This run uses the ASAP7 PDK with modified .lib files. The gates' delay, capacitance and power values were changed, so the results differ from those of the original ASAP7. The other PDK files (.lef, .gds, wire RC) are unchanged.

[config.mk]
export PLATFORM = asap7
export DESIGN_NAME = modbus_poll_scheduler
export DESIGN_NICKNAME = d
export VERILOG_FILES = /design/src/rtl/modbus_pkg.sv /design/src/rtl/modbus_slot_table.sv /design/src/rtl/modbus_poll_scheduler.sv
export SDC_FILE = /design/constraint.sdc
export NUM_CORES = 1
export LEC_CHECK = 0
export BC_NLDM_LIB_FILES = /design/modified/asap7sc7p5t_AO_RVT_FF_nldm_211120.lib /design/modified/asap7sc7p5t_INVBUF_RVT_FF_nldm_220122.lib /design/modified/asap7sc7p5t_OA_RVT_FF_nldm_211120.lib /design/modified/asap7sc7p5t_SIMPLE_RVT_FF_nldm_211120.lib /design/modified/asap7sc7p5t_SEQ_RVT_FF_nldm_220123.lib
export BUFFER_PORTS_ARGS = -buffer_cell BUFx2_ASAP7_75t_R
export CORE_MARGIN = 2
export CORE_UTILIZATION = 59
export CORNER = BC
export DETAILED_ROUTE_END_ITERATION = 6
export GPL_TIMING_DRIVEN = 0
export PLACE_DENSITY = 0.8
export SYNTH_ARGS = -nofsm -noshare
export SYNTH_HDL_FRONTEND = slang
export SYNTH_SLANG_ARGS = --single-unit
[constraint.sdc]
# times in ps, capacitances in fF
create_clock -name clk -period 284 [get_ports clk]
set_clock_uncertainty 15 [all_clocks]
set_input_delay 42.6 -clock clk [delete_from_list [all_inputs] [get_ports clk]]
set_output_delay 42.6 -clock clk [all_outputs]
set_load 2 [all_outputs]
[src/rtl/modbus_pkg.sv]
// Shared definitions for the Modbus RTU poll scheduler.
//   state_e        : sequencer states
//   *_LSB          : bit offsets of the fields in the modbus txdata/rxdata words
//   next_frame_id  : frame id increment that skips 0
package modbus_pkg;

  typedef enum logic [2:0] {
    ST_IDLE      = 3'd0,
    ST_GAP       = 3'd1,
    ST_ISSUE     = 3'd2,
    ST_WAIT_TX   = 3'd3,
    ST_WAIT_RESP = 3'd4
  } state_e;

  // txdata word: id[7:0], len[15:8], frame bytes from bit 16 up
  localparam int ID_LSB         = 0;
  localparam int LEN_LSB        = 8;
  localparam int TX_PAYLOAD_LSB = 16;

  // rxdata word: ack[7:0], rx_id[15:8], rxlen[23:16], payload from bit 24 up
  localparam int RXID_LSB    = 8;
  localparam int RXLEN_LSB   = 16;
  localparam int PAYLOAD_LSB = 24;

  // The modbus block starts a frame whenever the id changes, so id 0 is
  // reserved as "nothing sent yet" and the counter wraps 255 -> 1.
  function automatic logic [7:0] next_frame_id(input logic [7:0] id);
    return (id == 8'd255) ? 8'd1 : id + 8'd1;
  endfunction

endpackage

[src/rtl/modbus_slot_table.sv]
// Request slot storage for the poll scheduler.
//   clk, rst_n          : clock, async active-low reset (clears enables only)
//   cfg_we_i..frame_i   : single-cycle slot write port
//   rr_i                : round-robin start pointer
//   any_en_o            : at least one slot enabled
//   nxt_slot_o          : first enabled slot at or after rr_i (wrapping)
//   rd_slot_i           : slot read index
//   rd_len_o/rd_frame_o : length and frame bytes of rd_slot_i
module modbus_slot_table
  import modbus_pkg::*;
#(
  parameter int NUM_SLOTS = 4,
  parameter int FRAME_W   = 48,
  parameter int SLOT_W    = $clog2(NUM_SLOTS)
) (
  input  logic               clk,
  input  logic               rst_n,
  input  logic               cfg_we_i,
  input  logic [SLOT_W-1:0]  cfg_slot_i,
  input  logic               cfg_en_i,
  input  logic [7:0]         cfg_len_i,
  input  logic [FRAME_W-1:0] cfg_frame_i,
  input  logic [SLOT_W-1:0]  rr_i,
  output logic               any_en_o,
  output logic [SLOT_W-1:0]  nxt_slot_o,
  input  logic [SLOT_W-1:0]  rd_slot_i,
  output logic [7:0]         rd_len_o,
  output logic [FRAME_W-1:0] rd_frame_o
);

  logic [NUM_SLOTS-1:0] en_q;
  logic [7:0]           len_q   [NUM_SLOTS];
  logic [FRAME_W-1:0]   frame_q [NUM_SLOTS];

  always_ff @(posedge clk or negedge rst_n) begin
    if (!rst_n) begin
      en_q <= '0;
    end else if (cfg_we_i) begin
      en_q[cfg_slot_i] <= cfg_en_i;
    end
  end

  // Frame contents are only meaningful once the slot is enabled.
  always_ff @(posedge clk) begin
    if (cfg_we_i) begin
      len_q[cfg_slot_i]   <= cfg_len_i;
      frame_q[cfg_slot_i] <= cfg_frame_i;
    end
  end

  // Scan offsets from high to low so the smallest offset from rr_i wins.
  // NUM_SLOTS is a power of two, so the index wraps by truncation.
  always_comb begin
    logic [SLOT_W-1:0] idx;
    idx        = rr_i;
    any_en_o   = 1'b0;
    nxt_slot_o = rr_i;
    for (int i = NUM_SLOTS - 1; i >= 0; i--) begin
      idx = rr_i + SLOT_W'(i);
      if (en_q[idx]) begin
        any_en_o   = 1'b1;
        nxt_slot_o = idx;
      end
    end
  end

  assign rd_len_o   = len_q[rd_slot_i];
  assign rd_frame_o = frame_q[rd_slot_i];

endmodule

[src/rtl/modbus_poll_scheduler.sv]
// Modbus RTU master sequencer in front of the modbus UART frame block.
// Issues enabled request slots round-robin, enforces the inter-frame gap,
// waits for each reply with timeout and bounded retries, reports per slot.
//   clk, rst_n          : clock, async active-low reset
//   enable              : run; dropping it parks the sequencer once back in IDLE
//   cfg_we/slot/en/len/frame : slot configuration write port
//   mb_txdata           : {frame, len, id} to the modbus block
//   mb_tx_enable        : modbus transmitter busy
//   mb_rxdata           : {payload, rxlen, rx_id, ack} from the modbus block
//   resp_valid          : 1-cycle strobe, reply captured in resp_slot/len/data
//   err_valid           : 1-cycle strobe, resp_slot exhausted its retries
//   busy                : sequencer not in IDLE
module modbus_poll_scheduler
  import modbus_pkg::*;
#(
  parameter int ClkFrequency  = 12000000,
  parameter int Baud          = 9600,
  parameter int TX_BUFFERSIZE = 64,
  parameter int RX_BUFFERSIZE = 64,
  parameter int NUM_SLOTS     = 4,
  parameter int TIMEOUT_MS    = 100,
  parameter int RETRIES       = 2
) (
  input  logic                         clk,
  input  logic                         rst_n,
  input  logic                         enable,
  input  logic                         cfg_we,
  input  logic [$clog2(NUM_SLOTS)-1:0] cfg_slot,
  input  logic                         cfg_en,
  input  logic [7:0]                   cfg_len,
  input  logic [TX_BUFFERSIZE-17:0]    cfg_frame,
  output logic [TX_BUFFERSIZE-1:0]     mb_txdata,
  input  logic                         mb_tx_enable,
  input  logic [RX_BUFFERSIZE-1:0]     mb_rxdata,
  output logic                         resp_valid,
  output logic [$clog2(NUM_SLOTS)-1:0] resp_slot,
  output logic [7:0]                   resp_len,
  output logic [RX_BUFFERSIZE-25:0]    resp_data,
  output logic                         err_valid,
  output logic                         busy
);

  localparam int SW = $clog2(NUM_SLOTS);
  localparam int FW = TX_BUFFERSIZE - 16;
  localparam int DW = RX_BUFFERSIZE - 24;

  // 3.5 characters of 11 bits is ~40 bit times of line silence.
  localparam logic [31:0] GAP_CYC   = 32'(ClkFrequency * 40 / Baud);
  localparam logic [31:0] TO_CYC    = 32'((ClkFrequency / 1000) * TIMEOUT_MS);
  localparam logic [7:0]  RETRIES_L = 8'(RETRIES);

  state_e          state_q, state_d;
  logic [31:0]     cnt_q, cnt_d;
  logic [7:0]      attempt_q, attempt_d;
  logic [7:0]      id_q, id_d;
  logic [7:0]      rx_ref_q, rx_ref_d;
  logic [SW-1:0]   slot_q, slot_d;
  logic [SW-1:0]   rr_q, rr_d;
  logic            tx_seen_q, tx_seen_d;
  logic [TX_BUFFERSIZE-1:0] txdata_q, txdata_d;
  logic            resp_valid_q, resp_valid_d;
  logic            err_valid_q, err_valid_d;
  logic [SW-1:0]   resp_slot_q, resp_slot_d;
  logic [7:0]      resp_len_q, resp_len_d;
  logic [DW-1:0]   resp_data_q, resp_data_d;

  logic            any_en;
  logic [SW-1:0]   nxt_slot;
  logic [7:0]      rd_len;
  logic [FW-1:0]   rd_frame;

  logic [7:0]      rx_id, rx_len;
  logic            rx_new, reply, timeout, retry, start;
  logic            ack_unused;

  modbus_slot_table #(
    .NUM_SLOTS (NUM_SLOTS),
    .FRAME_W   (FW),
    .SLOT_W    (SW)
  ) u_slots (
    .clk         (clk),
    .rst_n       (rst_n),
    .cfg_we_i    (cfg_we),
    .cfg_slot_i  (cfg_slot),
    .cfg_en_i    (cfg_en),
    .cfg_len_i   (cfg_len),
    .cfg_frame_i (cfg_frame),
    .rr_i        (rr_q),
    .any_en_o    (any_en),
    .nxt_slot_o  (nxt_slot),
    .rd_slot_i   (slot_q),
    .rd_len_o    (rd_len),
    .rd_frame_o  (rd_frame)
  );

  assign rx_id      = mb_rxdata[RXID_LSB +: 8];
  assign rx_len     = mb_rxdata[RXLEN_LSB +: 8];
  assign ack_unused = ^mb_rxdata[7:0];

  assign start  = enable && any_en;
  // A changed rx_id means the modbus block finished receiving something.
  assign rx_new = (rx_id != rx_ref_q);
  assign reply  = (state_q == ST_WAIT_RESP) && rx_new && (rx_len != 8'd0);
  // Reply has priority over a coincident timer expiry; a late transmitter
  // rise on the last cycle also wins over the timeout.
  assign timeout = ((state_q == ST_WAIT_TX) && !tx_seen_q && !mb_tx_enable &&
                    (cnt_q == TO_CYC - 32'd1)) ||
                   ((state_q == ST_WAIT_RESP) && !reply &&
                    (cnt_q == TO_CYC - 32'd1));
  assign retry   = timeout && (attempt_q < RETRIES_L);

  // State register
  always_ff @(posedge clk or negedge rst_n) begin
    if (!rst_n) state_q <= ST_IDLE;
    else        state_q <= state_d;
  end

  // Next-state logic
  always_comb begin
    state_d = state_q;
    unique case (state_q)
      ST_IDLE:      if (start) state_d = ST_GAP;
      ST_GAP:       if (cnt_q >= GAP_CYC - 32'd1) state_d = ST_ISSUE;
      ST_ISSUE:     state_d = ST_WAIT_TX;
      ST_WAIT_TX: begin
        if (timeout)                        state_d = retry ? ST_GAP : ST_IDLE;
        else if (tx_seen_q && !mb_tx_enable) state_d = ST_WAIT_RESP;
      end
      ST_WAIT_RESP: begin
        if (reply)        state_d = ST_IDLE;
        else if (timeout) state_d = retry ? ST_GAP : ST_IDLE;
      end
      default:      state_d = ST_IDLE;
    endcase
  end

  // Output and datapath next-state logic
  always_comb begin
    busy         = (state_q != ST_IDLE);
    cnt_d        = cnt_q;
    attempt_d    = attempt_q;
    id_d         = id_q;
    rx_ref_d     = rx_ref_q;
    slot_d       = slot_q;
    rr_d         = rr_q;
    tx_seen_d    = tx_seen_q;
    txdata_d     = txdata_q;
    resp_valid_d = 1'b0;
    err_valid_d  = 1'b0;
    resp_slot_d  = resp_slot_q;
    resp_len_d   = resp_len_q;
    resp_data_d  = resp_data_q;

    unique case (state_q)
      ST_IDLE: begin
        if (start) begin
          slot_d    = nxt_slot;
          attempt_d = 8'd0;
          cnt_d     = 32'd0;
        end
      end
      ST_GAP: begin
        cnt_d = cnt_q + 32'd1;
      end
      ST_ISSUE: begin
        id_d      = next_frame_id(id_q);
        // Slot contents are read here, so a config write lands on the next issue.
        txdata_d  = {rd_frame, rd_len, next_frame_id(id_q)};
        rx_ref_d  = rx_id;
        cnt_d     = 32'd0;
        tx_seen_d = 1'b0;
      end
      ST_WAIT_TX: begin
        if (!tx_seen_q) begin
          tx_seen_d = mb_tx_enable;
          cnt_d     = cnt_q + 32'd1;
        end else if (!mb_tx_enable) begin
          cnt_d = 32'd0;
        end
      end
      ST_WAIT_RESP: begin
        cnt_d = cnt_q + 32'd1;
        // Zero-length receptions (runts, our own echo) only move the reference.
        if (rx_new && (rx_len == 8'd0)) rx_ref_d = rx_id;
        if (reply) begin
          resp_valid_d = 1'b1;
          resp_slot_d  = slot_q;
          resp_len_d   = rx_len;
          resp_data_d  = mb_rxdata[RX_BUFFERSIZE-1:PAYLOAD_LSB];
          rr_d         = slot_q + SW'(1);
        end
      end
      default: ;
    endcase

    if (timeout) begin
      cnt_d = 32'd0;
      if (retry) begin
        attempt_d = attempt_q + 8'd1;
      end else begin
        err_valid_d = 1'b1;
        resp_slot_d = slot_q;
        rr_d        = slot_q + SW'(1);
      end
    end
  end

  // Datapath and output registers
  always_ff @(posedge clk or negedge rst_n) begin
    if (!rst_n) begin
      cnt_q        <= '0;
      attempt_q    <= '0;
      id_q         <= '0;
      rx_ref_q     <= '0;
      slot_q       <= '0;
      rr_q         <= '0;
      tx_seen_q    <= 1'b0;
      txdata_q     <= '0;
      resp_valid_q <= 1'b0;
      err_valid_q  <= 1'b0;
      resp_slot_q  <= '0;
      resp_len_q   <= '0;
      resp_data_q  <= '0;
    end else begin
      cnt_q        <= cnt_d;
      attempt_q    <= attempt_d;
      id_q         <= id_d;
      rx_ref_q     <= rx_ref_d;
      slot_q       <= slot_d;
      rr_q         <= rr_d;
      tx_seen_q    <= tx_seen_d;
      txdata_q     <= txdata_d;
      resp_valid_q <= resp_valid_d;
      err_valid_q  <= err_valid_d;
      resp_slot_q  <= resp_slot_d;
      resp_len_q   <= resp_len_d;
      resp_data_q  <= resp_data_d;
    end
  end

  assign mb_txdata  = txdata_q;
  assign resp_valid = resp_valid_q;
  assign err_valid  = err_valid_q;
  assign resp_slot  = resp_slot_q;
  assign resp_len   = resp_len_q;
  assign resp_data  = resp_data_q;

endmodule

[asap7_excerpts/config.mk]
# Excerpt of asap7/config.mk
# A value set with ?= is a default, which the design's own settings replace.
export DONT_USE_CELLS          = *x1p*_ASAP7* *xp*_ASAP7*
export DONT_USE_CELLS          += SDF* ICG*
export IO_PLACER_H             ?= M4
export IO_PLACER_V             ?= M5
export PLACE_DENSITY ?= 0.60
export MIN_ROUTING_LAYER       ?= M2
export MIN_CLK_ROUTING_LAYER   ?= M4
export MAX_ROUTING_LAYER       ?= M7
[asap7_excerpts/tech.lef]
# Excerpt of asap7/lef/asap7_tech_1x_201209.lef
LAYER M2
  TYPE ROUTING ;
  DIRECTION HORIZONTAL ;
  WIDTH 0.018 ;
  PITCH 0.045 0.036 ;
END M2
LAYER M3
  TYPE ROUTING ;
  DIRECTION VERTICAL ;
  PITCH 0.036 ;
  WIDTH 0.018 ;
END M3
LAYER M4
  TYPE ROUTING ;
  DIRECTION HORIZONTAL ;
  PITCH 0.048 ;
  WIDTH 0.024 ;
END M4
LAYER M5
  TYPE ROUTING ;
  DIRECTION VERTICAL ;
  PITCH 0.048 ;
  WIDTH 0.024 ;
END M5
LAYER M6
  TYPE ROUTING ;
  DIRECTION HORIZONTAL ;
  PITCH 0.064 ;
  WIDTH 0.032 ;
END M6
LAYER M7
  TYPE ROUTING ;
  DIRECTION VERTICAL ;
  PITCH 0.064 ;
  WIDTH 0.032 ;
  TYPE ROUTING ;
  DIRECTION VERTICAL ;
END M7
# Excerpt of asap7/lef/asap7sc7p5t_28_R_1x_220121a.lef
SITE asap7sc7p5t
  CLASS CORE ;
  SIZE 0.054 BY 0.270 ;
END asap7sc7p5t
[asap7_excerpts/setRC.tcl]
# Excerpt of asap7/setRC.tcl
# Resistance in kohm and capacitance in fF, per um of wire. Final timing uses extracted values instead.
set_layer_rc -layer M2 -resistance 4.62311E-02 -capacitance 1.84542E-01
set_layer_rc -layer M3 -resistance 3.63251E-02 -capacitance 1.53955E-01
set_layer_rc -layer M4 -resistance 2.03083E-02 -capacitance 1.89434E-01
set_layer_rc -layer M5 -resistance 1.93005E-02 -capacitance 1.71593E-01
set_layer_rc -layer M6 -resistance 1.18619E-02 -capacitance 1.76146E-01
set_layer_rc -layer M7 -resistance 1.25311E-02 -capacitance 1.47030E-01
set_wire_rc -signal -resistance 3.23151E-02 -capacitance 1.73323E-01
set_wire_rc -clock -resistance 5.13971E-02 -capacitance 1.44549E-01
[asap7_excerpts/modified/cells.lib]
/* modified .lib (not the original values) */
/* Excerpt of the modified library that the flow read. Cells: for some kinds of gate, the type with
   the most instances after synthesis (run 1). Some cells of the worst setup path after layout (run
   1) are included. Delay tables are given for some arcs of that path, cut to the rows and columns
   near its slews and loads. Where several tables fit an arc's edges, the slowest sets its delay;
   tables that set no delay on this path are left out. Further tables are examples, with their first
   few index points only. All files have the units and conditions of the first. Everything else is
   left out. */
/* /design/modified/asap7sc7p5t_AO_RVT_FF_nldm_211120.lib (modified) */
library (asap7sc7p5t_AO_RVT_FF_nldm_211120) {
  delay_model : table_lookup;
  capacitive_load_unit (1,ff);
  leakage_power_unit : "1pW";
  time_unit : "1ps";
  voltage_unit : "1V";
  nom_voltage : 0.77;
  lu_table_template (delay_template_7x7_x1) {
    variable_1 : input_net_transition;
    variable_2 : total_output_net_capacitance;
  }
  power_lut_template (power_template_7x7_x1) {
    variable_1 : input_transition_time;
    variable_2 : total_output_net_capacitance;
  }
  cell (AO21x1_ASAP7_75t_R) {
    area : 0.08748;
    leakage_power () {
      value : 54.9501;
    }
    pin (Y) {
      direction : output;
      function : "(A1 * A2) + (B)";
      timing () {
        related_pin : "A1";
        timing_sense : positive_unate;
        timing_type : combinational;
        cell_rise (delay_template_7x7_x1) {
          index_1 ("5, 10");
          index_2 ("0.72, 1.44");
          values ( \
            "7.13719, 8.45385", \
            "7.64539, 8.96419" \
          );
        }
      }
      internal_power () {
        related_pin : "B";
        when : "(!A1 * !A2)";
        rise_power (power_template_7x7_x1) {
          index_1 ("5, 10");
          index_2 ("0.72, 1.44, 2.88");
          values ( \
            "0.110861, 0.116076, 0.120599", \
            "0.105538, 0.10983, 0.114511" \
          );
        }
      }
    }
    pin (A1) {
      direction : input;
      capacitance : 0.75641;
    }
    pin (A2) {
      direction : input;
      capacitance : 0.773691;
    }
    pin (B) {
      direction : input;
      capacitance : 0.774045;
    }
  }
}
/* /design/modified/asap7sc7p5t_INVBUF_RVT_FF_nldm_220122.lib (modified) */
library (asap7sc7p5t_INVBUF_RVT_FF_nldm_211120) {
  lu_table_template (delay_template_7x7_x1) {
    variable_1 : input_net_transition;
    variable_2 : total_output_net_capacitance;
  }
  cell (BUFx2_ASAP7_75t_R) {
    area : 0.0729;
    leakage_power () {
      value : 58.2757;
    }
    pin (Y) {
      direction : output;
      function : "A";
    }
    pin (A) {
      direction : input;
      capacitance : 0.571272;
    }
  }
  cell (BUFx3_ASAP7_75t_R) {
    area : 0.08748;
    pin (Y) {
      direction : output;
      function : "A";
      timing () {
        related_pin : "A";
        timing_sense : positive_unate;
        timing_type : combinational;
        cell_fall (delay_template_7x7_x1) {
          index_1 ("5, 10, 20");
          index_2 ("5.76, 11.52");
          values ( \
            "12.2116, 15.7619", \
            "13.4017, 16.9534", \
            "15.685, 19.2462" \
          );
        }
      }
    }
    pin (A) {
      direction : input;
      capacitance : 0.686578;
    }
  }
  cell (INVx1_ASAP7_75t_R) {
    area : 0.04374;
    leakage_power () {
      value : 16.9604;
    }
    pin (Y) {
      direction : output;
      function : "!A";
      timing () {
        related_pin : "A";
        timing_sense : negative_unate;
        timing_type : combinational;
        cell_rise (delay_template_7x7_x1) {
          index_1 ("5, 10, 20");
          index_2 ("0.72, 1.44");
          values ( \
            "3.24328, 4.47649", \
            "4.16623, 5.52662", \
            "5.47239, 7.2794" \
          );
        }
      }
    }
    pin (A) {
      direction : input;
      capacitance : 0.622182;
    }
  }
}
/* /design/modified/asap7sc7p5t_OA_RVT_FF_nldm_211120.lib (modified) */
library (asap7sc7p5t_OA_RVT_FF_nldm_211120) {
  lu_table_template (delay_template_7x7_x1) {
    variable_1 : input_net_transition;
    variable_2 : total_output_net_capacitance;
  }
  cell (OA211x2_ASAP7_75t_R) {
    area : 0.11664;
    leakage_power () {
      value : 80.2051;
    }
    pin (Y) {
      direction : output;
      function : "(A1 * B * C) + (A2 * B * C)";
    }
    pin (A1) {
      direction : input;
      capacitance : 0.492461;
    }
    pin (A2) {
      direction : input;
      capacitance : 0.519081;
    }
    pin (B) {
      direction : input;
      capacitance : 0.397685;
    }
    pin (C) {
      direction : input;
      capacitance : 0.407008;
    }
  }
  cell (OAI21x1_ASAP7_75t_R) {
    area : 0.11664;
    pin (Y) {
      direction : output;
      function : "(!A1 * !A2) + (!B)";
      timing () {
        related_pin : "B";
        timing_sense : negative_unate;
        timing_type : combinational;
        when : "(!A1 * A2)";
        cell_rise (delay_template_7x7_x1) {
          index_1 ("10, 20, 40");
          index_2 ("0.72, 1.44");
          values ( \
            "4.15466, 5.0958", \
            "5.40663, 6.68674", \
            "7.1061, 8.84686" \
          );
        }
      }
    }
    pin (A1) {
      direction : input;
      capacitance : 1.12768;
    }
    pin (A2) {
      direction : input;
      capacitance : 0.981817;
    }
    pin (B) {
      direction : input;
      capacitance : 1.25479;
    }
  }
}
/* /design/modified/asap7sc7p5t_SIMPLE_RVT_FF_nldm_211120.lib (modified) */
library (asap7sc7p5t_SIMPLE_RVT_FF_nldm_250407) {
  lu_table_template (delay_template_7x7) {
    variable_1 : input_net_transition;
    variable_2 : total_output_net_capacitance;
  }
  power_lut_template (power_template_7x7) {
    variable_1 : input_transition_time;
    variable_2 : total_output_net_capacitance;
  }
  cell (AND2x2_ASAP7_75t_R) {
    area : 0.08748;
    cell_leakage_power : 53.9198;
    leakage_power () {
      value : 53.9198;
    }
    pin (Y) {
      direction : output;
      function : "(A * B)";
      timing () {
        related_pin : "A";
        timing_sense : positive_unate;
        timing_type : combinational;
        cell_rise (delay_template_7x7) {
          index_1 ("5, 10");
          index_2 ("1.44, 2.88");
          values ( \
            "11.1414, 13.0492", \
            "11.8851, 13.791" \
          );
        }
      }
    }
    pin (A) {
      direction : input;
      capacitance : 0.752151;
    }
    pin (B) {
      direction : input;
      capacitance : 0.767425;
    }
  }
  cell (NAND2x1_ASAP7_75t_R) {
    area : 0.08748;
    cell_leakage_power : 36.5114;
    leakage_power () {
      value : 36.5114;
    }
    pin (Y) {
      direction : output;
      function : "(!A) + (!B)";
      timing () {
        related_pin : "A";
        timing_sense : negative_unate;
        timing_type : combinational;
        cell_rise (delay_template_7x7) {
          index_1 ("5, 10, 20");
          index_2 ("0.72, 1.44");
          values ( \
            "6.35905, 8.0009", \
            "7.70306, 9.35472", \
            "10.0813, 12.0465" \
          );
        }
      }
    }
    pin (A) {
      direction : input;
      capacitance : 1.10056;
    }
    pin (B) {
      direction : input;
      capacitance : 1.10216;
    }
  }
  cell (NOR2x1_ASAP7_75t_R) {
    area : 0.08748;
    cell_leakage_power : 18.8079;
    leakage_power () {
      value : 18.8079;
    }
    pin (Y) {
      direction : output;
      function : "(!A * !B)";
      timing () {
        related_pin : "A";
        timing_sense : negative_unate;
        timing_type : combinational;
        cell_rise (delay_template_7x7) {
          index_1 ("5, 10");
          index_2 ("0.72, 1.44");
          values ( \
            "5.83477, 7.45926", \
            "6.88282, 8.55916" \
          );
        }
      }
      internal_power () {
        related_pin : "B";
        rise_power (power_template_7x7) {
          index_1 ("5, 10, 20");
          index_2 ("0.72, 1.44, 2.88");
          values ( \
            "0.396288, 0.405447, 0.412812", \
            "0.386106, 0.393701, 0.40371", \
            "0.384307, 0.38816, 0.394543" \
          );
        }
      }
    }
    pin (A) {
      direction : input;
      capacitance : 1.14391;
    }
    pin (B) {
      direction : input;
      capacitance : 1.1594;
    }
  }
  cell (OR3x1_ASAP7_75t_R) {
    area : 0.08748;
    cell_leakage_power : 46.5963;
    leakage_power () {
      value : 46.5963;
    }
    pin (Y) {
      direction : output;
      function : "(A) + (B) + (C)";
      timing () {
        related_pin : "B";
        timing_sense : positive_unate;
        timing_type : combinational;
        cell_fall (delay_template_7x7) {
          index_1 ("20, 40, 80");
          index_2 ("0.72, 1.44");
          values ( \
            "20.4521, 22.7778", \
            "23.6486, 26.0508", \
            "28.6168, 31.1366" \
          );
        }
      }
    }
    pin (A) {
      direction : input;
      capacitance : 0.875951;
    }
    pin (B) {
      direction : input;
      capacitance : 0.821671;
    }
    pin (C) {
      direction : input;
      capacitance : 0.865999;
    }
  }
  cell (OR3x2_ASAP7_75t_R) {
    area : 0.10206;
    pin (Y) {
      direction : output;
      function : "(A) + (B) + (C)";
      timing () {
        related_pin : "A";
        timing_sense : positive_unate;
        timing_type : combinational;
        cell_fall (delay_template_7x7) {
          index_1 ("20, 40, 80");
          index_2 ("1.44, 2.88, 5.76");
          values ( \
            "24.3942, 27.038, 31.3348", \
            "29.3798, 32.0739, 36.3842", \
            "36.6553, 39.3872, 43.8386" \
          );
        }
      }
    }
    pin (A) {
      direction : input;
      capacitance : 0.877125;
    }
    pin (B) {
      direction : input;
      capacitance : 0.8216;
    }
    pin (C) {
      direction : input;
      capacitance : 0.862167;
    }
  }
  cell (TIEHIx1_ASAP7_75t_R) {
    area : 0.04374;
    cell_leakage_power : 0.33729;
    leakage_power () {
      value : 0.33729;
    }
    pin (H) {
      direction : output;
      function : "1";
    }
  }
  cell (XNOR2x2_ASAP7_75t_R) {
    area : 0.16038;
    cell_leakage_power : 71.0079;
    leakage_power () {
      value : 71.0079;
    }
    pin (Y) {
      direction : output;
      function : "(A * B) + (!A * !B)";
      timing () {
        related_pin : "A";
        timing_sense : non_unate;
        timing_type : combinational;
        cell_rise (delay_template_7x7) {
          index_1 ("5, 10");
          index_2 ("1.44, 2.88, 5.76");
          values ( \
            "22.1868, 24.6129, 28.9686", \
            "23.423, 25.8549, 30.2063" \
          );
        }
      }
    }
    pin (A) {
      direction : input;
      capacitance : 1.2554;
    }
    pin (B) {
      direction : input;
      capacitance : 1.17663;
    }
  }
}
/* /design/modified/asap7sc7p5t_SEQ_RVT_FF_nldm_220123.lib (modified) */
library (asap7sc7p5t_SEQ_RVT_FF_nldm_220123) {
  lu_table_template (delay_template_7x7) {
    variable_1 : input_net_transition;
    variable_2 : total_output_net_capacitance;
  }
  power_lut_template (passive_power_template_7x1) {
    variable_1 : input_transition_time;
  }
  cell (DFFASRHQNx1_ASAP7_75t_R) {
    area : 0.37908;
    pin (QN) {
      direction : output;
      function : "IQN";
      timing () {
        related_pin : "CLK";
        timing_sense : non_unate;
        timing_type : rising_edge;
        cell_fall (delay_template_7x7) {
          index_1 ("5, 10");
          index_2 ("1.44, 2.88, 5.76");
          values ( \
            "36.801, 42.5485, 51.3148", \
            "38.1999, 43.948, 52.7117" \
          );
        }
      }
    }
    pin (CLK) {
      direction : input;
      capacitance : 0.52831;
    }
    pin (D) {
      direction : input;
      capacitance : 0.6546;
    }
    pin (RESETN) {
      direction : input;
      capacitance : 0.843054;
    }
    pin (SETN) {
      direction : input;
      capacitance : 1.22268;
    }
    ff (IQN,IQNN) {
      clear : "!SETN";
      clocked_on : "CLK";
      next_state : "!D";
      preset : "!RESETN";
    }
  }
  cell (DFFHQNx1_ASAP7_75t_R) {
    area : 0.2916;
    leakage_power () {
      value : 66.3071;
    }
    pin (QN) {
      direction : output;
      function : "IQN";
    }
    pin (CLK) {
      direction : input;
      capacitance : 0.54811;
      internal_power () {
        when : "(!D * !QN)";
        fall_power (passive_power_template_7x1) {
          index_1 ("5, 10");
          values ( \
            "0.737237, 0.731286" \
          );
        }
      }
    }
    pin (D) {
      direction : input;
      capacitance : 0.652417;
    }
    ff (IQN,IQNN) {
      clocked_on : "CLK";
      next_state : "!D";
    }
  }
}
Results with the modified .lib:
==> After elaboration in Yosys (flattened, before gate mapping) <==
Memories as Yosys holds them, arrays and structs flattened. A register that Yosys moved wholly into a read port is not among the register bits.
Cells that the tools add are included.
{ "word_totals": {"regBits": 184, "ramBits": 224, "in_bits": 128, "out_inout_bits": 117, "word_cells": 132, "n_memories": 2} }
{ "mem_list": {"columns": ["name", "words", "width", "read_ports", "rd_ports_with_merged_regs", "write_ports", "line_no", "text"], "rows": [
  ["u_slots.frame_q", 4, 48, 1, 1, 1, "modbus_slot_table.sv:33", "logic [FRAME_W-1:0] frame_q [NUM_SLOTS];"],
  ["u_slots.len_q", 4, 8, 1, 1, 1, "modbus_slot_table.sv:32", "logic [7:0] len_q [NUM_SLOTS];"]
]} }
{ "op_classes": {"n_addsub": 7, "magnitude_cmp": 8, "n_eq_ne": 14, "n_mux": 55, "n_reduce_logical": 31} }
{ "ops": {"columns": ["cell", "count"], "rows": [
  ["$mux W32", 4],
  ["$pmux W32 S4", 1],
  ["$mux W8", 6],
  ["$add A32 B1 Y32 const B", 1],
  ["$eq A32 B21 Y1 const B", 1],
  ["$ge A32 B16 Y1 const B", 1],
  ["$mux W2", 12],
  ["$mux W3", 6],
  ["$mux W1", 17],
  ["$add A8 B1 Y8 const B", 2],
  ["$pmux W8 S2", 1],
  ["$lt A2 B3 Y1 const B", 5],
  ["$pmux W3 S5", 1],
  ["$logic_and A1 B1 Y1", 12],
  ["$bmux W1 S2", 4],
  ["$eq A8 B8 Y1 const B", 1],
  ["$logic_not A8 Y1", 1],
  ["$lt A8 B2 Y1 const B", 1],
  ["$ne A8 B8 Y1", 1],
  ["$reduce_bool A8 Y1", 1],
  ["$eq A3 B2 Y1 const B", 2],
  ["$ne A3 B3 Y1 const B", 2],
  ["$reduce_and A2 Y1", 3],
  ["$logic_not A1 Y1", 5],
  ["20 further kinds", 24]
]} }

==> Longest topological paths before layout <==
Gate-level depths: netlist (run 1).
{ "depth": {"ltp_word": 12, "depth_mapped": 10, "mapped_depth_nobuf": 7} }

==> Hierarchy <==
Synthesis (run 1) repeated with hierarchy kept, for this count alone.
{ "hier_totals": {"hier_cells": 2123, "area_unflattened_um2": 279.207} }
{ "by_module_without_submodules": {"columns": ["module", "n_inst", "cells_per_inst", "area_per_inst_um2", "seq_area_each_um2"], "rows": [
  ["modbus_slot_table", 1, 1282, 157.100, 66.835],
  ["modbus_poll_scheduler", 1, 841, 122.108, 65.202]
]} }

==> Least setup slack after synthesis (run 1) <==
No wires, ideal clock.
{ "synth_path": {"kind": "register to register", "startpoint": "register cnt_q[2]", "endpoint": "register cnt_q[30]", "setup_time_ps": 13.7, "arrival_time_ps": 222.3, "required_ps": 255.3, "path_slack_ps": 33.0, "path_stages_with_launch": 9, "path_buffers": 2, "period_less_slack_ps": 251.0, "cell_sequence": "DFFASRHQNx1 > BUFx6f > OR5x1 > BUFx3 > OR4x2 > OR3x2 > OR4x2 > OR3x1 > OAI21x1"} }
{ "synth_between": {"elab_chain_cells": 5, "elab_cells_between_ends": 12, "classes_between": "add/sub: 1; eq/ne: 3; mux: 3; reduce/logical: 5"} }
{ "synth_lines": {"columns": ["item", "line_no", "text"], "rows": [
  ["from (decl)", "modbus_poll_scheduler.sv:53", "logic [31:0] cnt_q, cnt_d;"],
  ["from (signal assigned)", "modbus_poll_scheduler.sv:225", "cnt_q <= cnt_d;"],
  ["branches (longest 5 deep; another with $add A32 B1 Y32)", null, null]
]} }
Several ways; the timed one is not identified.
A chain may end at the register's enable or synchronous reset.

==> Worst setup path in the final report (run 1) <==
{ "layout_path": {"startpoint": "register cnt_q[3]", "endpoint": "register cnt_q[30]"} }
Same word-level chain as after synthesis.

==> The excerpt's cells in the synthesized netlist (run 1) <==
{ "synth_cells_by_type": {"columns": ["lib_cell", "count", "area_um2"], "rows": [
  ["AO21x1", 373, 32.630],
  ["INVx1", 262, 11.460],
  ["NOR2x1", 255, 22.307],
  ["DFFHQNx1", 224, 65.318],
  ["DFFASRHQNx1", 176, 66.718],
  ["BUFx2", 138, 10.060],
  ["OA211x2", 117, 13.647],
  ["AND2x2", 74, 6.474],
  ["NAND2x1", 67, 5.861],
  ["OAI21x1", 26, 3.033],
  ["OR3x1", 24, 2.100],
  ["XNOR2x2", 14, 2.245],
  ["OR3x2", 1, 0.102],
  ["BUFx3", 1, 0.087],
  ["TIEHIx1", 1, 0.044],
  ["other types (19)", 220, 23.124],
  ["total", 1973, 265.210]
]} }

==> Slew, load and delay along the final worst setup path (run 1) <==
Extracted parasitics: loads include the wires, and delays are computed at the effective capacitance, not at the whole load.
{ "layout_launch": {"kind": "register to register", "launch_clock_arrival_ps": 56.3} }
{ "layout_arcs": {"columns": ["lib_cell", "arc", "edges", "input_wire_delay_ps", "input_transition_ps", "output_load_fF", "cell_delay_ps"], "rows": [
  ["DFFASRHQNx1", "CLK -> QN", "rise -> fall", 0.0, 9.2, 3.67, 46.0],
  ["OR5x1", "D -> Y", "fall -> fall", 0.2, 28.8, 0.89, 32.3],
  ["BUFx3", "A -> Y", "fall -> fall", 0.1, 11.2, 7.79, 14.4],
  ["OR4x2", "D -> Y", "fall -> fall", 1.1, 13.3, 9.16, 41.5],
  ["OR3x2", "A -> Y", "fall -> fall", 1.7, 31.6, 4.78, 32.5],
  ["OR4x2", "D -> Y", "fall -> fall", 0.5, 18.4, 5.94, 38.5],
  ["OR3x1", "B -> Y", "fall -> fall", 0.4, 22.2, 1.40, 23.0],
  ["OAI21x1", "B -> Y", "fall -> rise", 0.1, 11.4, 0.70, 4.3]
]} }
{ "layout_capture": {"arrival_time_ps": 292.9, "required_ps": 311.7, "path_slack_ps": 18.8} }

Results with the modified .lib:
==> impl_metrics.env, run 1 <==
export IMPL_cts_resized_gates=0
export IMPL_dr_max_layer_used="M5"
export IMPL_power_density_nw_per_um2=12640
export IMPL_synth_top_area_share=0.2516
export IMPL_wl_m3_mm=3.405
export IMPL_drive_gt1_frac=0.3866
export IMPL_ios=245
export IMPL_worst_setup_path_type="flip-flop to flip-flop"
export IMPL_via_per_inst=7.118
export IMPL_hold_end="resp_len[2]"
export IMPL_r2r_end="cnt_q[30]"
export IMPL_setup_viol=0
export IMPL_gr_total_overflow=0
export IMPL_area_delta_synth_final_pct=26.64
export IMPL_drtAntennaViolNets=0
export IMPL_ir_worst_vdd_v=0.004803
export IMPL_die_w_um=25.20
export IMPL_n_antenna_cell=0
export IMPL_report_final_slew_viol_count=0
export IMPL_cts_setup_buffers=0
export IMPL_cp_start_kind="flip-flop"
export IMPL_finalSetupTns_ps=0
export IMPL_post_route_period_util=0.9338
export IMPL_grt_max_degree=68
export IMPL_grt_pass1_vias=19720
export IMPL_crit_top_cell="OR4x2"
export IMPL_final_util=0.7651
export IMPL_period_needed_ps=265.2
export IMPL_dieArea_sq_um=635.1
export IMPL_hp_class="primary input to flip-flop"
export IMPL_wl_m2_mm=2.240
export IMPL_worst_r2r_startpoint="cnt_q[3]"
export IMPL_grt_pass1_wl_mm=10.52
export IMPL_cts_buffers=46
export IMPL_worstMarginPinSlew_ps=140.3
export IMPL_cts_hold_fix_buffers=402
export IMPL_crit_required_ps=312
export IMPL_dpl_cell_area_sq_um=295.2
export IMPL_synthCells=1973
export IMPL_clock_fmax_mhz=3771
export IMPL_synth_seq_area_share=0.4979
export IMPL_final_cell_mix="BUFx2, AO21x1, INVx1, NOR2x1, DFFHQNx1"
export IMPL_num_vias=21550
export IMPL_crit_chain="OR5x1, BUFx3, OR4x2, OR3x2, OR4x2, OR3x1, OAI21x1"
export IMPL_clock_latency_ps=56
export IMPL_grtUsageTotal=0.1256
export IMPL_layout_nets=2965
export IMPL_clock_path_buffers=3
export IMPL_syn_area_per_cell_sq_um=0.1344
export IMPL_cts_tree="done"
export IMPL_ys_seq_elements=400
export IMPL_portBuffers=236
export IMPL_chipHeight_um=25.20
export IMPL_drv_cap=0
export IMPL_dr_pass1_iters=4
export IMPL_final_cell_area_sq_um=335.9
export IMPL_multi_input_area_sq_um=111.4
export IMPL_rsz0062_at_grt="no"
export IMPL_drcViolationCount=0
export IMPL_initial_core_util=0.6042
export IMPL_wl_per_cell_um=2.265
export IMPL_synth_area_leader_cell="DFFASRHQNx1"
export IMPL_critPathCaptureType="flip-flop"
export IMPL_final_seq_area_sq_um=132.0
export IMPL_std_cell_rows=77
export IMPL_worst_path_buf_inv=1
export IMPL_route_m4_wl_um=964
export IMPL_r2r_slack_ps=19
export IMPL_htree_num_levels=2
export IMPL_synth_distinct_cells=34
export IMPL_gp_congestion=0.5869
export IMPL_cp_arrival_ps=293
export IMPL_path_delay_family="simple AND/OR/NAND/NOR gates"
export IMPL_p_leak_nw=113.3
export IMPL_slowest_stage="DFFASRHQNx1"
export IMPL_yosys_warnings=3
export IMPL_cts_clk_slew_worst_paths_ps=10
export IMPL_core_sq_um=439.0
export IMPL_final_common_cell="BUFx2"
export IMPL_rr_worst_depth=7
export IMPL_ctsRootBufferMaster="BUFx4"
export IMPL_wl_mm=6.859
export IMPL_dp_hpwl_mm=4.469
export IMPL_slowest_delay_ps=46
export IMPL_min_path_cells=5
export IMPL_drtIter0Drc=406
export IMPL_synth_area_sq_um=265.2
export IMPL_nFillCells=2039
export IMPL_yosys_top_cells_area="DFFASRHQNx1, DFFHQNx1, AO21x1"
export IMPL_hold_viol=0
export IMPL_min_delay_start="mb_rxdata[18]"
export IMPL_outcome="complete, no violations"
export IMPL_crit_fanout=9
export IMPL_relSlewSlack=0.5615
export IMPL_numClockSinks=400
==> layout make-up <==
| type | instances | area share |
|---|---|---|
| buffer | 140 | 0.03065 |
| clock buffer | 75 | 0.03178 |
| clock inverter | 10 | 0.001736 |
| inverter | 262 | 0.03412 |
| multi-input combinational | 1170 | 0.3316 |
| sequential | 400 | 0.3931 |
| tap | 154 | 0.01337 |
| tie | 176 | 0.02292 |
| timing repair buffer | 641 | 0.1407 |
==> worst max-delay path by stage <==
stage | from | endpoint | cells after the start | slack [ps]
after CTS | cnt_q[3] | cnt_q[30] | 7 | 21
after floorplan | cnt_q[2] | cnt_q[30] | 8 | 33
after global placement | cnt_q[4] | cnt_q[30] | 7 | 24
after global routing | cnt_q[3] | cnt_q[30] | 7 | 14
final | cnt_q[3] | cnt_q[30] | 7 | 19
after detailed placement | cnt_q[3] | cnt_q[30] | 7 | 23
==> state kept, by name, indices dropped and copies added (netlist names) <==
name and flops:
attempt_q 8, cnt_q 32, err_valid 1, id_q 8, mb_txdata 56, resp_data 40, resp_len 8, resp_slot 2
resp_valid 1, rr_q 2, rx_ref_q 8, slot_q 2, state_q 3, tx_seen_q 1, u_slots.en_q 4, u_slots.frame_q 192
u_slots.len_q 32
==> cell families after synthesis <==
logic type,count (synthesis),synth area share
AOI/OAI and AO/OA,616,0.2292
and+or+nand+nor,539,0.1817
buffers and inverters,402,0.08202
DFF,400,0.4979
xor gates and xnor gates,15,0.009071
other,1,0.0001649
==> cell usage after synthesis, drive strengths merged <==
cell type / n
AO21: 373
INV: 262
NOR2: 256
DFFHQN: 224
DFFASRHQN: 176
BUF: 140
OA211: 117
AND2: 74
NAND2: 67
AOI21: 66
AND3: 56
OA21: 26
OAI21: 26
OR3: 25
OR4: 19
AND4: 16
OR2: 16
XNOR2: 14
OR5: 4
AND5: 3
OAI22: 3
AO221: 2
NAND3: 2
AO22: 1
AO32: 1
AOI22: 1
NOR3: 1
TIEHI: 1
XOR2: 1
==> report_power, final <==
| group | switching, W | total [W] | internal (W) |
|---|---|---|---|
| registers | 0.000177 | 0.00227 | 0.00209 |
| clock network | 0.000779 | 0.00133 | 0.000550 |
| logic | 0.000329 | 0.000644 | 0.000315 |
==> layer usage <==
metal / global-route usage / up-vias
M1: - / 8022
M2: 0.2764 / 11480
M3: 0.2659 / 1799
M4: 0.03785 / 256
M5: 0.03120 / 0
M6: 0 / 0
M7: 0 / -
==> tightest hold or removal path, stage by stage <==
cell and delay, ps:
BUFx2 8, BUFx2 9, BUFx2 9, AO21x1 8, BUFx2 9
==> metrics by stage <==
stage | worst slack (ps) | hold slack, ps | cells | power (W)
final | 18.79 | 4.698 | 3028 | 0.004245
after global routing | 14.19 | 0.5548 | 3028 | 0.004361
after CTS | 20.61 | 0.06072 | 3027 | 0.004238
after detailed placement | 23.00 | 17.99 | 2540 | 0.002834
after global placement | 24.01 | 17.81 | 2538 | 0.002820
after floorplan | 32.95 | 12.22 | 2148 | 0.002719
(Power assumes the default switching activity.)
==> run 2: changes to the inputs <==
--- a/config.mk
+++ b/config.mk
@@ -5,14 +5,15 @@
 export SDC_FILE = /design/constraint.sdc
 export NUM_CORES = 1
 export LEC_CHECK = 0
+export ABC_CLOCK_PERIOD_IN_PS = 284
 export BC_NLDM_LIB_FILES = /design/modified/asap7sc7p5t_AO_RVT_FF_nldm_211120.lib /design/modified/asap7sc7p5t_INVBUF_RVT_FF_nldm_220122.lib /design/modified/asap7sc7p5t_OA_RVT_FF_nldm_211120.lib /design/modified/asap7sc7p5t_SIMPLE_RVT_FF_nldm_211120.lib /design/modified/asap7sc7p5t_SEQ_RVT_FF_nldm_220123.lib
 export BUFFER_PORTS_ARGS = -buffer_cell BUFx2_ASAP7_75t_R
 export CORE_MARGIN = 2
-export CORE_UTILIZATION = 59
+export CORE_UTILIZATION = 49
 export CORNER = BC
 export DETAILED_ROUTE_END_ITERATION = 6
 export GPL_TIMING_DRIVEN = 0
-export PLACE_DENSITY = 0.8
+export PLACE_DENSITY = 0.71
 export SYNTH_ARGS = -nofsm -noshare
 export SYNTH_HDL_FRONTEND = slang
 export SYNTH_SLANG_ARGS = --single-unit
Results with the modified .lib:
==> impl_metrics.env, run 2 (synthesis gave the netlist of run 1 again) <==
export IMPL_crit_fanout=9
export IMPL_cts_clk_slew_worst_paths_ps=14
export IMPL_worst_path_stages=7
export IMPL_final_cell_mix="BUFx2, AO21x1, INVx1, NOR2x1, DFFHQNx1"
export IMPL_wl_m2_mm=2.446
export IMPL_cts_buffers=22
export IMPL_via_per_inst=6.956
export IMPL_nFillCells=2639
export IMPL_slowest_delay_ps=47
export IMPL_num_vias=20360
export IMPL_post_route_period_util=0.9420
export IMPL_cts_tree="done"
export IMPL_hold_viol=0
export IMPL_gr_total_overflow=0
export IMPL_top_register="u_slots.frame_q"
export IMPL_clock_fmax_mhz=3738
export IMPL_final_cell_area_sq_um=328.7
export IMPL_worstMarginPinSlew_ps=139.3
export IMPL_relSlewSlack=0.5647
export IMPL_power_w=0.004138
export IMPL_core_sq_um=531.7
export IMPL_grt_pass1_vias=18560
export IMPL_power_density_nw_per_um2=12590
export IMPL_drive_gt1_frac=0.3631
export IMPL_drtIter0Drc=508
export IMPL_initial_core_util=0.4988
export IMPL_route_m4_wl_um=775
export IMPL_portBuffers=236
export IMPL_crit_chain="OR5x1, BUFx3, OR4x2, OR3x2, OR4x2, OR3x1, OAI21x1"
export IMPL_period_needed_ps=267.5
export IMPL_dp_hpwl_mm=4.554
export IMPL_clock_latency_ps=52
export IMPL_largest_register_ffs=192
export IMPL_ctsRootBufferMaster="BUFx8"
export IMPL_p_leak_nw=110.1
export IMPL_layout_nets=2869
export IMPL_final_util=0.6183
export IMPL_worst_path_buf_inv=1
export IMPL_hold_end="u_slots.frame_q[2][19]"
export IMPL_cp_arrival_ps=289
export IMPL_cts_resized_gates=0
export IMPL_grtUsageTotal=0.1013
export IMPL_finalSetupTns_ps=0
export IMPL_wl_m3_mm=3.086
export IMPL_critPathCaptureType="flip-flop"
export IMPL_grt_pass1_wl_mm=9.856
export IMPL_setup_viol=0
export IMPL_report_final_slew_viol_count=0
export IMPL_r2r_end="cnt_q[30]"
export IMPL_hp_class="primary input to flip-flop"
export IMPL_std_cell_rows=85
export IMPL_cp_start_kind="flip-flop"
export IMPL_dpl_cell_area_sq_um=295.7
export IMPL_htree_num_levels=1
export IMPL_crit_required_ps=306
export IMPL_gp_congestion=0.5900
export IMPL_clock_path_buffers=3
export IMPL_min_path_cells=4
export IMPL_crit_top_cell="OR4x2"
export IMPL_drcViolationCount=0
export IMPL_r2r_slack_ps=16
export IMPL_n_antenna_cell=0
export IMPL_grt_max_degree=74
export IMPL_rr_worst_depth=7
export IMPL_final_common_cell="BUFx2"
export IMPL_die_w_um=27.26
export IMPL_ir_worst_vdd_v=0.005755
export IMPL_wl_per_cell_um=2.210
export IMPL_dieArea_sq_um=743.3
export IMPL_ios=245
export IMPL_drv_cap=0
export IMPL_area_delta_synth_final_pct=23.95
export IMPL_dr_pass1_iters=4
export IMPL_stdcell_count=2927
export IMPL_wl_mm=6.470
export IMPL_min_delay_start="cfg_frame[19]"
export IMPL_slowest_stage="DFFASRHQNx1"
export IMPL_place_inst=2556
export IMPL_chipHeight_um=27.26
export IMPL_drtAntennaViolNets=0
export IMPL_rsz0062_at_grt="no"
export IMPL_worst_setup_path_type="flip-flop to flip-flop"
export IMPL_path_delay_family="simple AND/OR/NAND/NOR gates"
export IMPL_outcome="complete, no violations"
export IMPL_worst_r2r_startpoint="cnt_q[4]"
export IMPL_numClockSinks=400
export IMPL_cts_setup_buffers=0
-- run 2: cell count changes in the layout (fill, tap and decap cells not counted), sizes merged --
cell,change
BUF,-116
INV,-2
CKINVDC,+1
-- run 2: metal layers --
metal	share of wire	GRT usage
M3	0.48	0.2053
M5	0.025	0.01748
M2	0.38	0.2448
M7	0	0
M6	0	0
M4	0.12	0.02579
-- run 2: where the power goes --
group | internal (W) | switching (W)
clock network | 0.000472 | 0.000781
registers | 0.00209 | 0.000175
logic | 0.000304 | 0.000319
-- run 2: through the flow --
stage | setup WS [ps] | hold WS [ps]
2_1_floorplan | 32.95 | 12.22
3_3_place_gp | 22.67 | 17.82
3_5_place_dp | 21.80 | 18.03
4_1_cts | 20.21 | 0.1841
5_1_grt | 10.88 | 0.1018
6_report | 16.48 | 1.843
-- run 2: worst max-delay path by stage --
stage	startpoint	endpoint	slack [ps]
floorplan	cnt_q[2]	cnt_q[30]	33
global placement	cnt_q[4]	cnt_q[30]	23
detailed placement	cnt_q[2]	cnt_q[30]	22
CTS	cnt_q[3]	cnt_q[30]	20
global route	cnt_q[2]	cnt_q[30]	11
finish	cnt_q[4]	cnt_q[30]	16
-- run 2: what timing repair did --
item / 4_1_cts / 5_1_grt
hold buffers: 323 / 8
endpoints found under the setup margin: 0 / 0
hold endpoints to repair: 322 / 14
-- run 2: layout make-up --
cell class                 count  area, sq um  share of cell area
clock buffer                  31        7.917             0.02408
tap                          170        4.957             0.01508
tie                          176        7.698             0.02342
inverter                     262        11.46             0.03486
clock inverter                 9       0.9914            0.003016
multi-input combinational   1170        111.4              0.3388
timing repair buffer         569        41.99              0.1277
sequential                   400        132.0              0.4017
buffer                       140        10.29             0.03131
-- run 2: worst register-to-register path: stages (launching register included) --
cell and delay, ps:
DFFASRHQNx1 47, OR5x1 32, BUFx3 14, OR4x2 43, OR3x2 36, OR4x2 39
OR3x1 23, OAI21x1 4
==> run 3: changes to the inputs <==
--- a/config.mk
+++ b/config.mk
@@ -13,6 +13,7 @@
 export CORNER = BC
 export DETAILED_ROUTE_END_ITERATION = 6
 export GPL_TIMING_DRIVEN = 0
+export MAX_ROUTING_LAYER = M5
 export PLACE_DENSITY = 0.71
 export SYNTH_ARGS = -nofsm -noshare
 export SYNTH_HDL_FRONTEND = slang
Results with the modified .lib:
==> impl_metrics.env, run 3 (synthesis gave the netlist of run 1 again) <==
export IMPL_outcome="complete, no violations"
export IMPL_grt_pass1_wl_mm=9.835
export IMPL_core_sq_um=531.7
export IMPL_cts_hold_fix_buffers=323
export IMPL_gr_total_overflow=0
export IMPL_wl_mm=6.465
export IMPL_drcViolationCount=0
export IMPL_ctsRootBufferMaster="BUFx8"
export IMPL_stdcell_count=2927
export IMPL_dp_hpwl_mm=4.554
export IMPL_ios=245
export IMPL_initial_core_util=0.4988
export IMPL_worstMarginPinSlew_ps=135.4
export IMPL_final_util=0.6183
export IMPL_critPathCaptureType="flip-flop"
export IMPL_grtUsageTotal=0.1321
export IMPL_clock_path_buffers=3
export IMPL_period_needed_ps=268.4
export IMPL_post_route_period_util=0.9451
export IMPL_largest_register_ffs=192
export IMPL_gp_congestion=0.6539
export IMPL_area_delta_synth_final_pct=23.95
export IMPL_std_cell_rows=85
export IMPL_dpl_worst_slack_ps=21.73
export IMPL_grt_pass1_vias=18630
export IMPL_cts_setup_buffers=0
export IMPL_portBuffers=236
export IMPL_num_vias=20320
export IMPL_rr_worst_depth=7
export IMPL_drtIter0Drc=506
export IMPL_finalSetupTns_ps=0
export IMPL_cts_tree="done"
export IMPL_cts_buffers=22
export IMPL_drive_gt1_frac=0.3631
export IMPL_rsz0062_at_grt="no"
export IMPL_final_common_cell="BUFx2"
export IMPL_ir_worst_vdd_v=0.005762
export IMPL_power_density_nw_per_um2=12600
export IMPL_chipHeight_um=27.26
export IMPL_worst_setup_path_type="flip-flop to flip-flop"
export IMPL_place_inst=2556
export IMPL_drv_cap=0
export IMPL_r2r_slack_ps=16
export IMPL_wl_per_cell_um=2.209
export IMPL_dieArea_sq_um=743.3
export IMPL_cts_clk_slew_worst_paths_ps=11
export IMPL_n_antenna_cell=0
export IMPL_cp_arrival_ps=291
export IMPL_crit_required_ps=306
export IMPL_worst_r2r_startpoint="cnt_q[4]"
export IMPL_setup_slack_ps=15.58
export IMPL_relSlewSlack=0.5768
export IMPL_die_w_um=27.26
export IMPL_cp_start_kind="flip-flop"
export IMPL_grt_max_degree=74
export IMPL_cts_resized_gates=0
export IMPL_r2r_end="cnt_q[30]"
export IMPL_dr_pass1_iters=4
export IMPL_drtAntennaViolNets=0
export IMPL_final_cell_mix="BUFx2, AO21x1, INVx1, NOR2x1, DFFHQNx1"
export IMPL_hp_class="primary input to asynchronous set/reset pin"
export IMPL_clock_latency_ps=52
export IMPL_via_per_inst=6.941
export IMPL_layout_nets=2869
export IMPL_numClockSinks=400
export IMPL_crit_fanout=9
export IMPL_htree_num_levels=1
export IMPL_top_register="u_slots.frame_q"
export IMPL_report_final_slew_viol_count=0
export IMPL_clock_fmax_mhz=3725
export IMPL_p_leak_nw=110.1
export IMPL_setup_viol=0
export IMPL_hold_viol=0
## run 3: cell counts in the layout (fill, tap and decap cells not counted)
Identical to the previous run, type by type.
## run 3: worst max path at each step
| stage | from | end | slack [ps] |
|---|---|---|---|
| 5_1_grt | cnt_q[2] | cnt_q[30] | 11 |
| 2_1_floorplan | cnt_q[2] | cnt_q[30] | 33 |
| 6_report | cnt_q[4] | cnt_q[30] | 16 |
| 4_1_cts | cnt_q[3] | cnt_q[30] | 20 |
| 3_5_place_dp | cnt_q[2] | cnt_q[30] | 22 |
| 3_3_place_gp | cnt_q[4] | cnt_q[30] | 23 |
## run 3: layout make-up
type	instances	area, sq um
fillers	2639	202.9
well taps	170	4.957
clock buffers	31	7.917
plain buffers	140	10.29
repair buffers	569	41.99
multi-input cells	1170	111.4
tie cells	176	7.698
inverters	262	11.46
flip-flops and latches	400	132.0
clock inverters	9	0.9914
## run 3: layer usage
metal	global-route usage	routed length, um	vias up
M2	0.2429	2446	11010
M6	-	0	0
M5	0.01823	177	0
M1	-	-	7809
M3	0.2051	3064	1349
M4	0.02777	776	144
M7	-	0	-
## run 3: per-stage QoR
step           hold slack (ps)  total power, W  cell area [sq um]
2_1_floorplan            12.22        0.002719              272.9
3_3_place_gp             17.83        0.002822              295.0
3_5_place_dp             18.04        0.002835              295.7
4_1_cts                 0.1677        0.004147              328.1
5_1_grt                0.02041        0.004247              328.7
6_report                 3.025        0.004140              328.7
## run 3: critical path, cell delays in order, from the launching register on
cell	delay, ps
DFFASRHQNx1	47
OR5x1	32
BUFx3	14
OR4x2	42
OR3x2	33
OR4x2	39
OR3x1	23
OAI21x1	4
## run 3: power by group
group	switching (W)	total [W]	internal [W]
clock	0.000783	0.00125	0.000472
combinational	0.000318	0.000623	0.000304
sequential	0.000175	0.00226	0.00209
total	0.00128	0.00414	0.00286
